--- src/rtl/ami_wfeed_pkg.sv ---
// ami_pkg: shared definitions for the AXI master write-feed slice.
//   - default bus geometry (AXI_DW, AXI_AW, BL) and the derived widths L and B
//   - wfeed_state_e : job FSM states (IDLE, RUN, DONE)
//   - lane_mask()   : byte-lane strobe mask, either from a lane upward or up to a lane
package ami_pkg;

  localparam int AXI_DW    = 128;
  localparam int AXI_AW    = 32;
  localparam int BL        = 16;
  localparam int AXI_BYTES = AXI_DW / 8;
  localparam int L         = $clog2(AXI_BYTES);
  localparam int B         = $clog2(BL) + L;

  // Widest lane count lane_mask() can describe (1024-bit bus); callers
  // size-cast the result down to their own AXI_BYTES.
  localparam int MAX_LANES = 128;

  typedef enum logic [1:0] {
    IDLE = 2'd0,
    RUN  = 2'd1,
    DONE = 2'd2
  } wfeed_state_e;

  typedef enum logic {
    MASK_LO = 1'b0,   // ones from lane 'off' upward
    MASK_HI = 1'b1    // ones from lane 0 up to and including lane 'off'
  } mask_dir_e;

  function automatic logic [MAX_LANES-1:0] lane_mask(input logic [6:0] off,
                                                     input mask_dir_e dir);
    logic [MAX_LANES-1:0] m;
    m = '0;
    for (int i = 0; i < MAX_LANES; i++) begin
      if (dir == MASK_LO) m[i] = (i >= int'(off));
      else                m[i] = (i <= int'(off));
    end
    return m;
  endfunction

endpackage

--- src/rtl/ami_wfeed_if.sv ---
// ami_wfeed_if: bundles the job-config, source-beat, W-stream and job-status
// signals of ami_wfeed.
//   master modport : the feed block (accepts jobs and source beats, drives W)
//   slave modport  : the surrounding environment (requester, source, W sink)
interface ami_wfeed_if #(
  parameter int AXI_DW = ami_pkg::AXI_DW
);
  localparam int AXI_BYTES = AXI_DW / 8;

  logic                 cfg_valid;
  logic                 cfg_ready;
  logic [31:0]          cfg_sa;
  logic [31:0]          cfg_len;

  logic [AXI_DW-1:0]    src_data;
  logic [AXI_BYTES-1:0] src_strb;
  logic                 src_valid;
  logic                 src_ready;

  logic [AXI_DW-1:0]    usr_wdata;
  logic [AXI_BYTES-1:0] usr_wstrb;
  logic                 usr_wlast;
  logic                 usr_wvalid;
  logic                 usr_wready;

  logic                 job_done;
  logic                 job_err;

  modport master (
    input  cfg_valid, cfg_sa, cfg_len,
    input  src_data, src_strb, src_valid,
    input  usr_wready,
    output cfg_ready, src_ready,
    output usr_wdata, usr_wstrb, usr_wlast, usr_wvalid,
    output job_done, job_err
  );

  modport slave (
    output cfg_valid, cfg_sa, cfg_len,
    output src_data, src_strb, src_valid,
    output usr_wready,
    input  cfg_ready, src_ready,
    input  usr_wdata, usr_wstrb, usr_wlast, usr_wvalid,
    input  job_done, job_err
  );

endinterface

--- src/rtl/ami_wfeed_skid.sv ---
// ami_wfeed_skid: 2-entry register slice used on the W side when
// AMI_WFEED_SKID_EN is defined.
//   clk, rst_n            : clock, async active-low reset
//   in_valid/in_ready     : upstream handshake (in_ready is a register,
//                           high while at most one entry is held)
//   in_data               : {wdata, wstrb, wlast}
//   out_valid/out_ready   : downstream handshake, out_data from a register
//   empty                 : no entry held
module ami_wfeed_skid #(
  parameter int W = 8
) (
  input  logic         clk,
  input  logic         rst_n,
  input  logic         in_valid,
  output logic         in_ready,
  input  logic [W-1:0] in_data,
  output logic         out_valid,
  input  logic         out_ready,
  output logic [W-1:0] out_data,
  output logic         empty
);

  logic [W-1:0] ent0, ent1;   // ent0 is always the head
  logic [1:0]   cnt, cnt_n;
  logic         ready_q, valid_q;
  logic         push, pop;

  assign push = in_valid && ready_q;
  assign pop  = valid_q && out_ready;

  always_comb begin
    cnt_n = cnt + {1'b0, push} - {1'b0, pop};
  end

  always_ff @(posedge clk or negedge rst_n) begin
    if (!rst_n) begin
      ent0    <= '0;
      ent1    <= '0;
      cnt     <= 2'd0;
      valid_q <= 1'b0;
      ready_q <= 1'b1;
    end else begin
      // A new beat goes straight to the head when the head is free (or is
      // being drained with nothing behind it); otherwise it queues in ent1.
      if (push && (cnt == 2'd0 || (cnt == 2'd1 && pop))) ent0 <= in_data;
      else if (pop)                                        ent0 <= ent1;
      if (push && cnt == 2'd1 && !pop)                     ent1 <= in_data;
      cnt     <= cnt_n;
      valid_q <= (cnt_n != 2'd0);
      ready_q <= (cnt_n <= 2'd1);
    end
  end

  assign in_ready  = ready_q;
  assign out_valid = valid_q;
  assign out_data  = ent0;
  assign empty     = !valid_q;

endmodule

--- src/rtl/ami_wfeed.sv ---
// ami_wfeed: turns a lane-aligned source beat stream into the user W stream
// for one DMA write job at a time.  Trims strobes on the partial first and
// last beats and raises usr_wlast at the end of every BL-beat aligned window
// and at the end of the job.
//   usr_clk, usr_reset_n : clock, async active-low reset
//   bus (master)         : cfg_* job request, src_* source beats,
//                          usr_w* W stream, job_done/job_err status
// Build option: AMI_WFEED_SKID_EN inserts a 2-entry register slice on the W
// outputs (1-cycle latency, registered src_ready); without it the source is
// passed through combinationally.
module ami_wfeed
  import ami_pkg::*;
#(
  parameter int AXI_DW = ami_pkg::AXI_DW,
  parameter int AXI_AW = ami_pkg::AXI_AW,
  parameter int BL     = ami_pkg::BL
) (
  input logic         usr_clk,
  input logic         usr_reset_n,
  ami_wfeed_if.master bus
);

  localparam int AXI_BYTES = AXI_DW / 8;
  localparam int L         = $clog2(AXI_BYTES);
  localparam int B         = $clog2(BL) + L;

  wfeed_state_e         state;
  logic                 cfg_ready_q, done_q, err_q;
  logic [32:0]          cur_addr, end_addr;
  logic [L-1:0]         first_off;
  logic                 first_beat;

  logic                 run, final_beat, take;
  logic [32:0]          sum, limit;
  logic [AXI_BYTES-1:0] lo_mask, hi_mask, beat_strb;
  logic                 beat_last;

  assign run        = (state == RUN);
  assign sum        = {1'b0, bus.cfg_sa} + {1'b0, bus.cfg_len};
  assign limit      = 33'd1 << AXI_AW;
  assign final_beat = (cur_addr[32:L] == end_addr[32:L]);

  assign lo_mask   = first_beat ? AXI_BYTES'(lane_mask(7'(first_off), MASK_LO)) : '1;
  assign hi_mask   = final_beat ? AXI_BYTES'(lane_mask(7'(end_addr[L-1:0]), MASK_HI)) : '1;
  assign beat_strb = bus.src_strb & lo_mask & hi_mask;
  assign beat_last = final_beat || (&cur_addr[B-1:L]);

`ifdef AMI_WFEED_SKID_EN
  // Once the final beat is in the slice, stop taking source beats and wait
  // for the slice to drain before declaring the job done.
  logic                           final_taken;
  logic                           skid_in_ready, skid_empty, skid_out_valid;
  logic [AXI_DW+AXI_BYTES:0]      skid_out;

  assign take          = run && !final_taken && bus.src_valid && skid_in_ready;
  assign bus.src_ready = run && !final_taken && skid_in_ready;

  ami_wfeed_skid #(.W(AXI_DW + AXI_BYTES + 1)) u_skid (
    .clk       (usr_clk),
    .rst_n     (usr_reset_n),
    .in_valid  (run && !final_taken && bus.src_valid),
    .in_ready  (skid_in_ready),
    .in_data   ({bus.src_data, beat_strb, beat_last}),
    .out_valid (skid_out_valid),
    .out_ready (bus.usr_wready),
    .out_data  (skid_out),
    .empty     (skid_empty)
  );

  assign bus.usr_wvalid = skid_out_valid;
  assign bus.usr_wdata  = skid_out[AXI_DW+AXI_BYTES:AXI_BYTES+1];
  assign bus.usr_wstrb  = skid_out[AXI_BYTES:1];
  assign bus.usr_wlast  = skid_out[0];
`else
  assign take           = run && bus.src_valid && bus.usr_wready;
  assign bus.src_ready  = run && bus.usr_wready;
  assign bus.usr_wvalid = run && bus.src_valid;
  assign bus.usr_wdata  = run ? bus.src_data : '0;
  assign bus.usr_wstrb  = run ? beat_strb : '0;
  assign bus.usr_wlast  = run && beat_last;
`endif

  // Job FSM.  cur_addr walks the beat-aligned addresses of the job; the
  // final beat is the one whose beat address matches that of end_addr.
  always_ff @(posedge usr_clk or negedge usr_reset_n) begin
    if (!usr_reset_n) begin
      state       <= IDLE;
      cfg_ready_q <= 1'b1;
      done_q      <= 1'b0;
      err_q       <= 1'b0;
      cur_addr    <= '0;
      end_addr    <= '0;
      first_off   <= '0;
      first_beat  <= 1'b0;
`ifdef AMI_WFEED_SKID_EN
      final_taken <= 1'b0;
`endif
    end else begin
      case (state)
        IDLE: begin
          if (bus.cfg_valid) begin
            cur_addr    <= {1'b0, bus.cfg_sa[31:L], {L{1'b0}}};
            first_off   <= bus.cfg_sa[L-1:0];
            end_addr    <= sum - 33'd1;
            first_beat  <= 1'b1;
            cfg_ready_q <= 1'b0;
            if (bus.cfg_len == 32'd0) begin
              state  <= DONE;
              done_q <= 1'b1;
              err_q  <= 1'b0;
            end else if (sum > limit) begin
              state  <= DONE;
              done_q <= 1'b1;
              err_q  <= 1'b1;
            end else begin
              state <= RUN;
            end
          end
        end
        RUN: begin
          if (take) begin
            cur_addr   <= cur_addr + 33'(AXI_BYTES);
            first_beat <= 1'b0;
`ifdef AMI_WFEED_SKID_EN
            if (final_beat) final_taken <= 1'b1;
`else
            if (final_beat) begin
              state  <= DONE;
              done_q <= 1'b1;
              err_q  <= 1'b0;
            end
`endif
          end
`ifdef AMI_WFEED_SKID_EN
          if (final_taken && skid_empty) begin
            final_taken <= 1'b0;
            state       <= DONE;
            done_q      <= 1'b1;
            err_q       <= 1'b0;
          end
`endif
        end
        DONE: begin
          state       <= IDLE;
          done_q      <= 1'b0;
          err_q       <= 1'b0;
          cfg_ready_q <= 1'b1;
        end
        default: begin
          state       <= IDLE;
          cfg_ready_q <= 1'b1;
          done_q      <= 1'b0;
          err_q       <= 1'b0;
        end
      endcase
    end
  end

  assign bus.cfg_ready = cfg_ready_q;
  assign bus.job_done  = done_q;
  assign bus.job_err   = err_q;

endmodule

--- src/flat_wrapper.sv ---
// flat-port wrapper written by rule: the top's interface ports become plain ports
module ami_wfeed_flat import ami_pkg::*;
#(
  parameter int AXI_DW = ami_pkg::AXI_DW,
  parameter int AXI_AW = ami_pkg::AXI_AW,
  parameter int BL     = ami_pkg::BL
)
  (usr_clk, usr_reset_n, bus_cfg_valid, bus_cfg_sa, bus_cfg_len, bus_src_data, bus_src_strb, bus_src_valid, bus_usr_wready, bus_cfg_ready, bus_src_ready, bus_usr_wdata, bus_usr_wstrb, bus_usr_wlast, bus_usr_wvalid, bus_job_done, bus_job_err);
  ami_wfeed_if #(.AXI_DW(AXI_DW)) bus_i ();
  input logic usr_clk;
  input logic usr_reset_n;
  input wire logic [$bits(bus_i.cfg_valid)-1:0] bus_cfg_valid;
  input wire logic [$bits(bus_i.cfg_sa)-1:0] bus_cfg_sa;
  input wire logic [$bits(bus_i.cfg_len)-1:0] bus_cfg_len;
  input wire logic [$bits(bus_i.src_data)-1:0] bus_src_data;
  input wire logic [$bits(bus_i.src_strb)-1:0] bus_src_strb;
  input wire logic [$bits(bus_i.src_valid)-1:0] bus_src_valid;
  input wire logic [$bits(bus_i.usr_wready)-1:0] bus_usr_wready;
  output wire logic [$bits(bus_i.cfg_ready)-1:0] bus_cfg_ready;
  output wire logic [$bits(bus_i.src_ready)-1:0] bus_src_ready;
  output wire logic [$bits(bus_i.usr_wdata)-1:0] bus_usr_wdata;
  output wire logic [$bits(bus_i.usr_wstrb)-1:0] bus_usr_wstrb;
  output wire logic [$bits(bus_i.usr_wlast)-1:0] bus_usr_wlast;
  output wire logic [$bits(bus_i.usr_wvalid)-1:0] bus_usr_wvalid;
  output wire logic [$bits(bus_i.job_done)-1:0] bus_job_done;
  output wire logic [$bits(bus_i.job_err)-1:0] bus_job_err;
  assign bus_i.cfg_valid = bus_cfg_valid;
  assign bus_i.cfg_sa = bus_cfg_sa;
  assign bus_i.cfg_len = bus_cfg_len;
  assign bus_i.src_data = bus_src_data;
  assign bus_i.src_strb = bus_src_strb;
  assign bus_i.src_valid = bus_src_valid;
  assign bus_i.usr_wready = bus_usr_wready;
  assign bus_cfg_ready = bus_i.cfg_ready;
  assign bus_src_ready = bus_i.src_ready;
  assign bus_usr_wdata = bus_i.usr_wdata;
  assign bus_usr_wstrb = bus_i.usr_wstrb;
  assign bus_usr_wlast = bus_i.usr_wlast;
  assign bus_usr_wvalid = bus_i.usr_wvalid;
  assign bus_job_done = bus_i.job_done;
  assign bus_job_err = bus_i.job_err;
  ami_wfeed #(.AXI_DW(AXI_DW), .AXI_AW(AXI_AW), .BL(BL)) u_core (.usr_clk(usr_clk), .usr_reset_n(usr_reset_n), .bus(bus_i));
endmodule
--- config.mk ---
export PLATFORM = ihp-sg13g2
export DESIGN_NAME = ami_wfeed_flat
export DESIGN_NICKNAME = d
export VERILOG_FILES = /design/src/rtl/ami_wfeed_pkg.sv /design/src/rtl/ami_wfeed_if.sv /design/src/rtl/ami_wfeed_skid.sv /design/src/rtl/ami_wfeed.sv /design/src/flat_wrapper.sv
export SDC_FILE = /design/constraint.sdc
export NUM_CORES = 1
export LEC_CHECK = 0
export BUFFER_PORTS_ARGS = -buffer_cell sg13g2_buf_2
export CAP_MARGIN = 25
export CORE_MARGIN = 24
export CORE_UTILIZATION = 57
export CTS_BUF_LIST = sg13g2_buf_4
export DETAILED_ROUTE_END_ITERATION = 10
export PLACE_DENSITY_LB_ADDON = 0.05
export SYNTH_ARGS = -nofsm -noshare
export SYNTH_HDL_FRONTEND = slang
export SYNTH_SLANG_ARGS = --single-unit
--- constraint.sdc ---
create_clock -name usr_clk -period 5.7 [get_ports usr_clk]
set_input_delay 0.285 -clock usr_clk [delete_from_list [all_inputs] [get_ports usr_clk]]
set_output_delay 0.285 -clock usr_clk [all_outputs]
set_load 0.01 [all_outputs]
==> results of run 1 <==
## state kept, by name, summed over array words and instances, names as in the netlist
| name | count |
|---|---|
| u_core.bus.cfg_ready | 1 |
| u_core.bus.job_done | 1 |
| u_core.bus.job_err | 1 |
| u_core.cur_addr | 29 |
| u_core.end_addr | 33 |
| u_core.first_beat | 1 |
| u_core.first_off | 4 |
| u_core.state | 2 |
## per-layer routing
metal	wire, um	up-vias
Metal2	22000	4477
Metal3	22000	319
Metal1	-	4896
Metal5	4	-
Metal4	1920	2
## final timing paths
kind                                                      from                                to  slack, ns  cells after the start
worst max-delay path                             bus_cfg_sa[1]   u_core.bus.job_done$_DFFE_PN0P_       2.33                     15
worst min-delay path                             bus_cfg_sa[4]    u_core.cur_addr[4]$_DFFE_PN0P_       0.23                      3
worst max register to register  u_core.cur_addr[5]$_DFFE_PN0P_   u_core.cur_addr[32]$_DFFE_PN0P_       2.70                     14
worst min register to register  u_core.bus.job_err$_DFFE_PN0P_    u_core.bus.job_err$_DFFE_PN0P_       0.29                      2
max in group asynchronous                          usr_reset_n   u_core.cur_addr[18]$_DFFE_PN0P_       4.48                      5
min in group asynchronous                          usr_reset_n  u_core.bus.cfg_ready$_DFFE_PN1P_       0.24                      1
## stage by stage
stage,power [mW],utilization [%],hold WS [ns],setup slack (ns),cells
final,1.40,69.7,0.234,2.33,1569
after global routing,1.47,69.7,0.215,2.02,1569
after CTS,1.40,69.7,0.225,2.38,1569
after detailed placement,1.17,68.6,0.284,2.09,1544
after global placement,1.16,68.6,0.279,2.17,1544
after floorplan,1.02,-,0.270,2.87,1232
## cell type report
type,instances,area share [%]
sequential,72,19.8
inverter,46,1.40
clock inverter,8,0.244
multi-input combinational,985,55.6
clock buffer,17,1.38
timing repair buffer,441,21.6
## power by group through the flow
stage                     clock [mW]  combinational [mW]  sequential (mW)
final                          0.231               0.439            0.732
after global routing           0.254               0.479            0.734
after CTS                      0.233               0.434            0.732
after detailed placement           0               0.431            0.740
after global placement             0               0.425            0.739
after floorplan                    0               0.300            0.723
## layout by cell type, fill, tap and decap left out, drive strengths merged, types with 31 or more instances in the layout
cell and instances:
a21oi 88, a21o 31, xnor2 52, and2 163, nor2 61, xor2 55
buf 458, inv 54, dfrbpq 72, o21ai 129, nand2 112, nand3 55
## cell families (layout without fill, tap and decap cells)
logic type,after synthesis,after routing,synth area share (%)
muxes,9,9,1.10
buffers and inverters,175,512,9.55
and+or+nand+nor,574,574,35.3
AOI/OAI and AO/OA,295,295,19.9
xor gates and xnor gates,107,107,10.4
DFF,72,72,23.7
## tightest hold or removal path, stage by stage
cell and delay, ns:
buf_2 0.10, nand3_1 0.05, nand2b_1 0.05
==> results.yml, run 1 <==
placement:
  postPlaceCellArea_um2: 17600
  io_buffer_count: 362
  place_hpwl_um: 40000
  place_congestion: 0.768
sta:
  period_share_pct: 59.1
  slew_violations: 0
  period_minus_slack_ns: 3.37
  fmaxAchievable_mhz: 297
  hold_violations: 0
  fin_worst_skew_ns: 0.00886
  tns_ns: 0
  finalSetupViolCount: 0
  tightestPinTransition_ns: 0.783
  drv_fanout: 1
  slew_headroom_pct: 68.8
  rsz0062_at_grt: "false"
power_and_ir_drop:
  sw_frac_of_total_pct: 27.7
  p_per_area_nw_per_um2: 78.6
  p_leak_nw: 570
  pwr-share-seq_pct: 52.2
  power.switching_uw: 388
  intPower_mw: 1.01
  peakVddDrop_v: 0.00265
  combPwrFrac_pct: 31.3
  p_clk_share_pct: 16.5
clock_network:
  h-tree-depth: 4
  numClockSinks: 72
  cts.repair_timing.setup_buffer_count: 0
  path_clk_slew_ns: 0.05
  clock_tree.root_cell: "buf_4"
  clock_latency_ns: 0.28
  cts_resized: 0
  cts_hold_buffers: 0
  cts_buffer_depth: 2
  cts_tree: "done"
  cts_buffers: 17
yosys:
  synth.avg_cell_area_um2: 12.1
  post-synth-top-count-cell: "and2_1"
  syn_inst: 1232
  synth_largest_area_cell: "dfrbpq_1"
  synth_area_um2: 14900
  ys.flop_type: "dfrbpq_1"
  syn_nets: 1445
  ys_seq_area_share_pct: 23.7
  synth_top_area_share_pct: 23.7
  post_synth_main_area_contributors: "dfrbpq_1 (24%), and2_1 (9.9%), o21ai_1 (7.9%)"
  yosysWarnings: 1
  ys_types: 36
  ys_seq_elements: 72
  yosys-top-cells-count: "and2_1 (163), o21ai_1 (129), nand2_1 (111)"
setup_path:
  cp_max_fo: 8
  cp_cell_sequence: "buf_2 > nand3_1 > a221oi_1 > xor2_1 > nor3_2 > nand4_1 > or3_1 > nor4_2 > nand4_1 > nor4_2 > nand4_1 > o21ai_1 > nand3_1 > o21ai_1 > a21oi_1"
  worst_path_most_repeated_cell: "nand4_1"
  cpMaxStageDelayCell: "nand4_1"
  cp_num_buf_inv: 1
  cp.required_ns: 5.86
  slowest_delay_ns: 0.41
  crit_arrival_ns: 3.53
  cp_top_family: "simple AND/OR/NAND/NOR gates"
  crit_type: "in -> reg"
  start_kind: "input port"
  end_kind: "flip-flop"
cells_and_area:
  n_antenna_cell: 0
  layout.nets: 1776
  nFillCells: 1399
  synthToLayoutAreaGrowth_pct: 20.0
  seqCellArea_um2: 3530
  fin_area_um2: 17900
  drive_gt1_share_pct: 25.2
  multi_input_area_um2: 9930
die:
  dieArea_um2: 43900
  rows: 42
  core_area_um2: 25600
  die_w_um: 210
  start_util_pct: 58.1
  n_tap_cell: 0
  die_h_um: 210
  io_pins: 363
global_routing:
  grt_pass1_wl_um: 67400
  metal3_usage_pct: 22.3
  grt_use_metal4_pct: 0.276
  grt_pass1_vias: 9005
  grt_usage_pct: 13.3
  grt.overflow.total: 0
  grt_max_degree: 17
  top_usage_layer: "Metal2"
  metal2_usage_pct: 31.5
  grt_antenna_before_repair: 0
detailed_routing:
  via_per_inst: 6.18
  remaining_drc_errors: 0
  ant_nets: 0
  wl_um: 45900
  first_pass_iters: 5
  vias: 9694
  drt_iter0_drc: 727
  wl_per_cell_um: 29.3
hold_path:
  hold_class: "in -> reg"
job:
  drv_cap: 0
run_status:
  outcome: "finished, violations left"
  violations: "fanout limit"
Note: power is estimated with default switching activity, not from simulation.
==> run 2: changes to the inputs <==
--- a/config.mk
+++ b/config.mk
@@ -8,7 +8,7 @@
 export BUFFER_PORTS_ARGS = -buffer_cell sg13g2_buf_2
 export CAP_MARGIN = 25
 export CORE_MARGIN = 24
-export CORE_UTILIZATION = 57
+export CORE_UTILIZATION = 48
 export CTS_BUF_LIST = sg13g2_buf_4
 export DETAILED_ROUTE_END_ITERATION = 10
 export PLACE_DENSITY_LB_ADDON = 0.05
==> constraint.sdc (replaced) <==
create_clock -name usr_clk -period 2.8 [get_ports usr_clk]
set_input_delay 0.14 -clock usr_clk [delete_from_list [all_inputs] [get_ports usr_clk]]
set_output_delay 0.14 -clock usr_clk [all_outputs]
set_load 0.01 [all_outputs]
==> run 2 against run 1 <==
Against the previous run: the run still ends with fanout limit unresolved; register-to-register slack got worse by 2.3 ns; sequential cell count unchanged; via count increased by 1.9%; cell area rose by 3.0%; non-clock buffer count is 71 higher; global-route usage down 0.65 points; worst hold slack worse by 0.14 ns; combinational power increased by 120%; die area is 14% higher; cell count rose by 4.5%; sequential share of layout area decreased by 0.58 points; critical endpoint is now u_core.end_addr[32]$_DFFE_PN0P_; largest cell class unchanged.
==> results.yml, run 2 (synthesized netlist as in run 1, its figures left out) <==
run_status:
  outcome: "finished, violations left"
  violations: "fanout limit"
detailed_routing:
  first_pass_iters: 5
  ant_nets: 0
  wl_per_cell_um: 30.3
  wl_um: 49800
  vias: 9878
  remaining_drc_errors: 0
  via_per_inst: 6.02
  drt_iter0_drc: 542
placement:
  postPlaceCellArea_um2: 18100
  dp.cells: 1615
  place_congestion: 0.810
  place_hpwl_um: 43600
  io_buffer_count: 362
cells_and_area:
  final_common_cell: "buf_2"
  final_cells: 1640
  final_cell_mix: "buf_2 (365), and2_1 (163), buf_1 (145)"
  top_register: "u_core.end_addr"
  fin_area_um2: 18400
  largest_reg_flops: 33
  nFillCells: 1778
  top_regs: "u_core.end_addr x33, u_core.cur_addr x29, u_core.first_off x4"
  n_antenna_cell: 0
  drive_gt1_share_pct: 24.5
  layout.nets: 1847
  synthToLayoutAreaGrowth_pct: 23.6
clock_network:
  cts_tree: "done"
  cts_buffer_depth: 2
  cts.repair_timing.setup_buffer_count: 0
  clock_tree.root_cell: "buf_4"
  clock_latency_ns: 0.28
  cts_buffers: 17
  cts_hold_buffers: 0
  h-tree-depth: 4
  path_clk_slew_ns: 0.05
  numClockSinks: 72
  cts_resized: 0
power_and_ir_drop:
  p_total_mw: 2.91
  p_leak_nw: 801
  p_per_area_nw_per_um2: 158
  peakVddDrop_v: 0.00801
die:
  n_tap_cell: 0
  io_pins: 363
  die_w_um: 224
  dieArea_um2: 50200
  start_util_pct: 49.8
  die_h_um: 224
  rows: 45
  core_area_um2: 29900
sta:
  whs_ns: 0.0988
  slew_violations: 0
  fmaxAchievable_mhz: 390
  period_share_pct: 91.5
  hold_violations: 0
  rsz0062_at_grt: "false"
  drv_fanout: 1
  period_minus_slack_ns: 2.56
  finalSetupViolCount: 0
  tns_ns: 0
  slew_headroom_pct: 80.6
  fin_worst_skew_ns: 0.00820
  tightestPinTransition_ns: 0.485
setup_path:
  worstReg2RegStart: "u_core.cur_addr[5]$_DFFE_PN0P_"
  start_kind: "input port"
  end_kind: "flip-flop"
  cp_max_fo: 5
  crit_arrival_ns: 2.73
  cp-startpoint: "bus_cfg_len[0]"
  crit_type: "in -> reg"
  cp.required_ns: 2.97
global_routing:
  grt_pass1_wl_um: 72600
  grt.overflow.total: 0
  grt_usage_pct: 12.6
  grt_pass1_vias: 9854
  grt_antenna_before_repair: 0
  grt_max_degree: 17
hold_path:
  hold_class: "in -> async"
job:
  drv_cap: 0
[run 2: cell types whose count changed in the layout (fill, tap and decap cells not counted)]
cell | before | now
buf_4 | 17 | 19
buf_1 | 79 | 145
buf_2 | 362 | 365
[run 2: final cells by class]
class,instances,area [um2],area share [%]
clock buffer,17,247,1.34
multi-input combinational,985,9930,54.0
timing repair buffer,512,4390,23.9
clock inverter,8,43.5,0.237
sequential,72,3530,19.2
inverter,46,250,1.36
[run 2: report_power, final]
group | switching (mW) | internal [mW]
clock | 0.244 | 0.229
sequential | 0.0565 | 1.43
combinational | 0.516 | 0.428
total | 0.816 | 2.09
[run 2: critical path: stages]
cell      delay, ns
buf_2          0.09
nand3_1        0.13
a221oi_1       0.27
buf_1          0.14
a21oi_1        0.08
xor2_1         0.13
nand4_1        0.17
or3_1          0.19
nor4_2         0.18
nand4_1        0.19
nor4_2         0.18
nand4_1        0.17
buf_4          0.13
o21ai_1        0.11
nand3_1        0.18
buf_1          0.11
o21ai_1        0.09
o21ai_1        0.05
[run 2: worst paths after layout]
path                                                    to  slack (ns)  cells past startpoint
setup / recovery           u_core.end_addr[32]$_DFFE_PN0P_        0.24                     18
hold / removal             u_core.cur_addr[29]$_DFFE_PN0P_         0.1                      1
setup reg to reg           u_core.cur_addr[31]$_DFFE_PN0P_        0.39                     15
hold reg to reg            u_core.end_addr[18]$_DFFE_PN0P_        0.29                      2
max in group asynchronous  u_core.end_addr[13]$_DFFE_PN0P_        1.87                      5
min in group usr_clk           u_core.state[0]$_DFFE_PN0P_        0.11                      3
[run 2: layer usage]
metal | wire length [um] | vias up | track usage, %
Metal2 | 22400 | 4533 | 27.4
Metal5 | 334 | - | 0.273
Metal3 | 25000 | 286 | 22.5
Metal4 | 2030 | 21 | 0.862
Metal1 | - | 5038 | -
[run 2: per-stage QoR]
step | util (%) | worst slack, ns
floorplan | - | 0.113
global placement | 60.6 | 0.0582
detailed placement | 60.6 | -0.0541
CTS | 61.5 | 0.242
global route | 61.5 | 0.0118
finish | 61.5 | 0.239
==> run 3: changes to the inputs <==
--- a/config.mk
+++ b/config.mk
@@ -12,6 +12,7 @@
 export CTS_BUF_LIST = sg13g2_buf_4
 export DETAILED_ROUTE_END_ITERATION = 10
 export PLACE_DENSITY_LB_ADDON = 0.05
+export REMOVE_ABC_BUFFERS = 1
 export SYNTH_ARGS = -nofsm -noshare
 export SYNTH_HDL_FRONTEND = slang
 export SYNTH_SLANG_ARGS = --single-unit
==> run 3 against run 2 <==
Against the previous run: the flow still finishes with violations (fanout limit); maximum frequency is 0.73% higher; worst hold slack worse by 0.011 ns; first-iteration DRC count is 29% higher; power is 0.48% lower; cell area is 0.87% lower; sequential share of layout area is 0.17 points higher; sequential power hardly changed; clock power is 2% lower; setup slack better by 0.019 ns; critical path type unchanged.
==> results.yml, run 3 (synthesized netlist as in run 1, its figures left out) <==
run_status:
  outcome: "finished, violations left"
  violations: "fanout limit"
setup_path:
  start_kind: "input port"
  cpMaxStageDelayCell: "a221oi_1"
  worstSetupEndpoint: "u_core.bus.job_done$_DFFE_PN0P_"
  cp-startpoint: "bus_cfg_len[0]"
  slowest_delay_ns: 0.26
  r2r_cells: 14
  crit_arrival_ns: 2.71
  ff2ff_setup_slack_ns: 0.27
  crit_type: "in -> reg"
  cp_cell_sequence: "buf_2 > nand3_1 > a221oi_1 > buf_1 > a21o_1 > a221oi_1 > buf_1 > a21oi_2 > a221oi_1 > a221oi_1 > xnor2_1 > nor4_2 > nand4_1 > buf_2 > buf_1 > nand3_1 > nand3_1 > o21ai_1 > a21oi_1"
  worstReg2RegStart: "u_core.cur_addr[4]$_DFFE_PN0P_"
  r2r_end: "u_core.cur_addr[32]$_DFFE_PN0P_"
  cp_max_fo: 7
  cp.required_ns: 2.97
  cp_num_buf_inv: 5
  end_kind: "flip-flop"
  worst_path_most_repeated_cell: "a221oi_1"
  cp_top_family: "compound AO/OA/AOI/OAI gates"
  cp.depth: 19
clock_network:
  cts_buffers: 17
  cts_hold_buffers: 0
  h-tree-depth: 4
  clock_latency_ns: 0.28
  cts_tree: "done"
  numClockSinks: 72
  path_clk_slew_ns: 0.04
  clock_tree.root_cell: "buf_4"
  cts_buffer_depth: 2
power_and_ir_drop:
  p_total_mw: 2.90
  power.switching_uw: 812
  p_clk_share_pct: 16.0
  p_per_area_nw_per_um2: 159
  pwr-share-seq_pct: 51.5
  combPwrFrac_pct: 32.5
  intPower_mw: 2.08
  p_leak_nw: 803
  sw_frac_of_total_pct: 28.1
  peakVddDrop_v: 0.00410
global_routing:
  grt_pass1_wl_um: 71700
  grt_pass1_vias: 9531
  grt_max_degree: 17
  grt_usage_pct: 12.6
  grt_antenna_before_repair: 0
  grt.overflow.total: 0
hold_path:
  hold_class: "in -> async"
sta:
  tightestPinTransition_ns: 0.381
  finalSetupViolCount: 0
  rsz0062_at_grt: "false"
  period_minus_slack_ns: 2.54
  hold_violations: 0
  fin_worst_skew_ns: 0.00510
  fmaxAchievable_mhz: 393
  tns_ns: 0
  slew_headroom_pct: 84.8
  slew_violations: 0
  period_share_pct: 90.8
  drv_fanout: 1
cells_and_area:
  n_antenna_cell: 0
  final_cell_mix: "buf_2 (365), and2_1 (163), o21ai_1 (129)"
  top_register: "u_core.end_addr"
  fin_area_um2: 18200
  drive_gt1_share_pct: 24.6
  synthToLayoutAreaGrowth_pct: 22.5
  layout.nets: 1827
  top_regs: "u_core.end_addr x33, u_core.cur_addr x29, u_core.first_off x4"
  multi_input_area_um2: 9930
  final_common_cell: "buf_2"
  largest_reg_flops: 33
  seqCellArea_um2: 3530
  nFillCells: 1824
die:
  dieArea_um2: 50200
  io_pins: 363
  start_util_pct: 49.8
  n_tap_cell: 0
  core_area_um2: 29900
  die_h_um: 224
  rows: 45
  die_w_um: 224
detailed_routing:
  drt_iter0_drc: 697
  first_pass_iters: 5
  vias: 9901
  wl_um: 49500
  via_per_inst: 6.11
  wl_metal4_um: 1910
  remaining_drc_errors: 0
  wl_per_cell_um: 30.6
  metal3WireLength_um: 25300
  ant_nets: 0
  wl_metal2_um: 22200
placement:
  place_congestion: 0.754
  io_buffer_count: 362
  postPlaceCellArea_um2: 17900
  place_hpwl_um: 43600
job:
  drv_cap: 0
-- run 3: changes by cell type in the layout (fill, tap and decap cells not counted) --
| cell | delta |
|---|---|
| buf_1 | -18 |
| buf_4 | -2 |
-- run 3: per-layer routing --
| metal | vias to the layer above | global-route usage (%) | part of all wire [%] |
|---|---|---|---|
| Metal1 | 5006 | - | - |
| Metal2 | 4601 | 27.9 | 45 |
| Metal3 | 292 | 22.5 | 51 |
| Metal4 | 2 | 0.397 | 3.9 |
| Metal5 | - | 0 | 0.016 |
-- run 3: metrics by stage --
stage | util (%) | std cells | hold WS [ns] | setup WS (ns)
global placement | 59.9 | 1592 | 0.274 | -0.00478
detailed placement | 59.9 | 1592 | 0.277 | -0.117
CTS | 60.9 | 1617 | 0.0714 | 0.182
global route | 61.0 | 1620 | 0.0499 | 0.0385
finish | 61.0 | 1620 | 0.0876 | 0.257
floorplan | - | 1103 | 0.237 | -2.21
-- run 3: cell type report --
cell class	count	area share (%)
repair buffers	492	23.2
clock inverters	8	0.239
flip-flops and latches	72	19.4
clock buffers	17	1.35
inverters	46	1.37
multi-input cells	985	54.5
-- run 3: how the worst min path moves through the flow --
| stage | start | endpoint | slack (ns) | depth (start not counted) |
|---|---|---|---|---|
| floorplan | usr_reset_n | u_core.bus.cfg_ready$_DFFE_PN1P_ | 0.24 | 0 |
| global placement | u_core.end_addr[2]$_DFFE_PN0P_ | u_core.end_addr[2]$_DFFE_PN0P_ | 0.27 | 2 |
| detailed placement | u_core.end_addr[2]$_DFFE_PN0P_ | u_core.end_addr[2]$_DFFE_PN0P_ | 0.28 | 2 |
| CTS | usr_reset_n | u_core.end_addr[26]$_DFFE_PN0P_ | 0.07 | 1 |
| global route | usr_reset_n | u_core.cur_addr[30]$_DFFE_PN0P_ | 0.05 | 1 |
| finish | usr_reset_n | u_core.cur_addr[25]$_DFFE_PN0P_ | 0.09 | 1 |
-- run 3: timing repair --
item                                    CTS  global route
resized for setup                         0             0
setup buffers                             0             3
endpoints found under the setup margin    0             4
-- run 3: power by group through the flow --
stage,Sequential [mW],Combinational (mW),Clock [mW]
2_1_floorplan,1.49,0.507,0
3_3_place_gp,1.51,0.914,0
3_5_place_dp,1.51,0.925,0
4_1_cts,1.49,0.928,0.473
5_1_grt,1.50,1.02,0.514
6_report,1.49,0.940,0.464
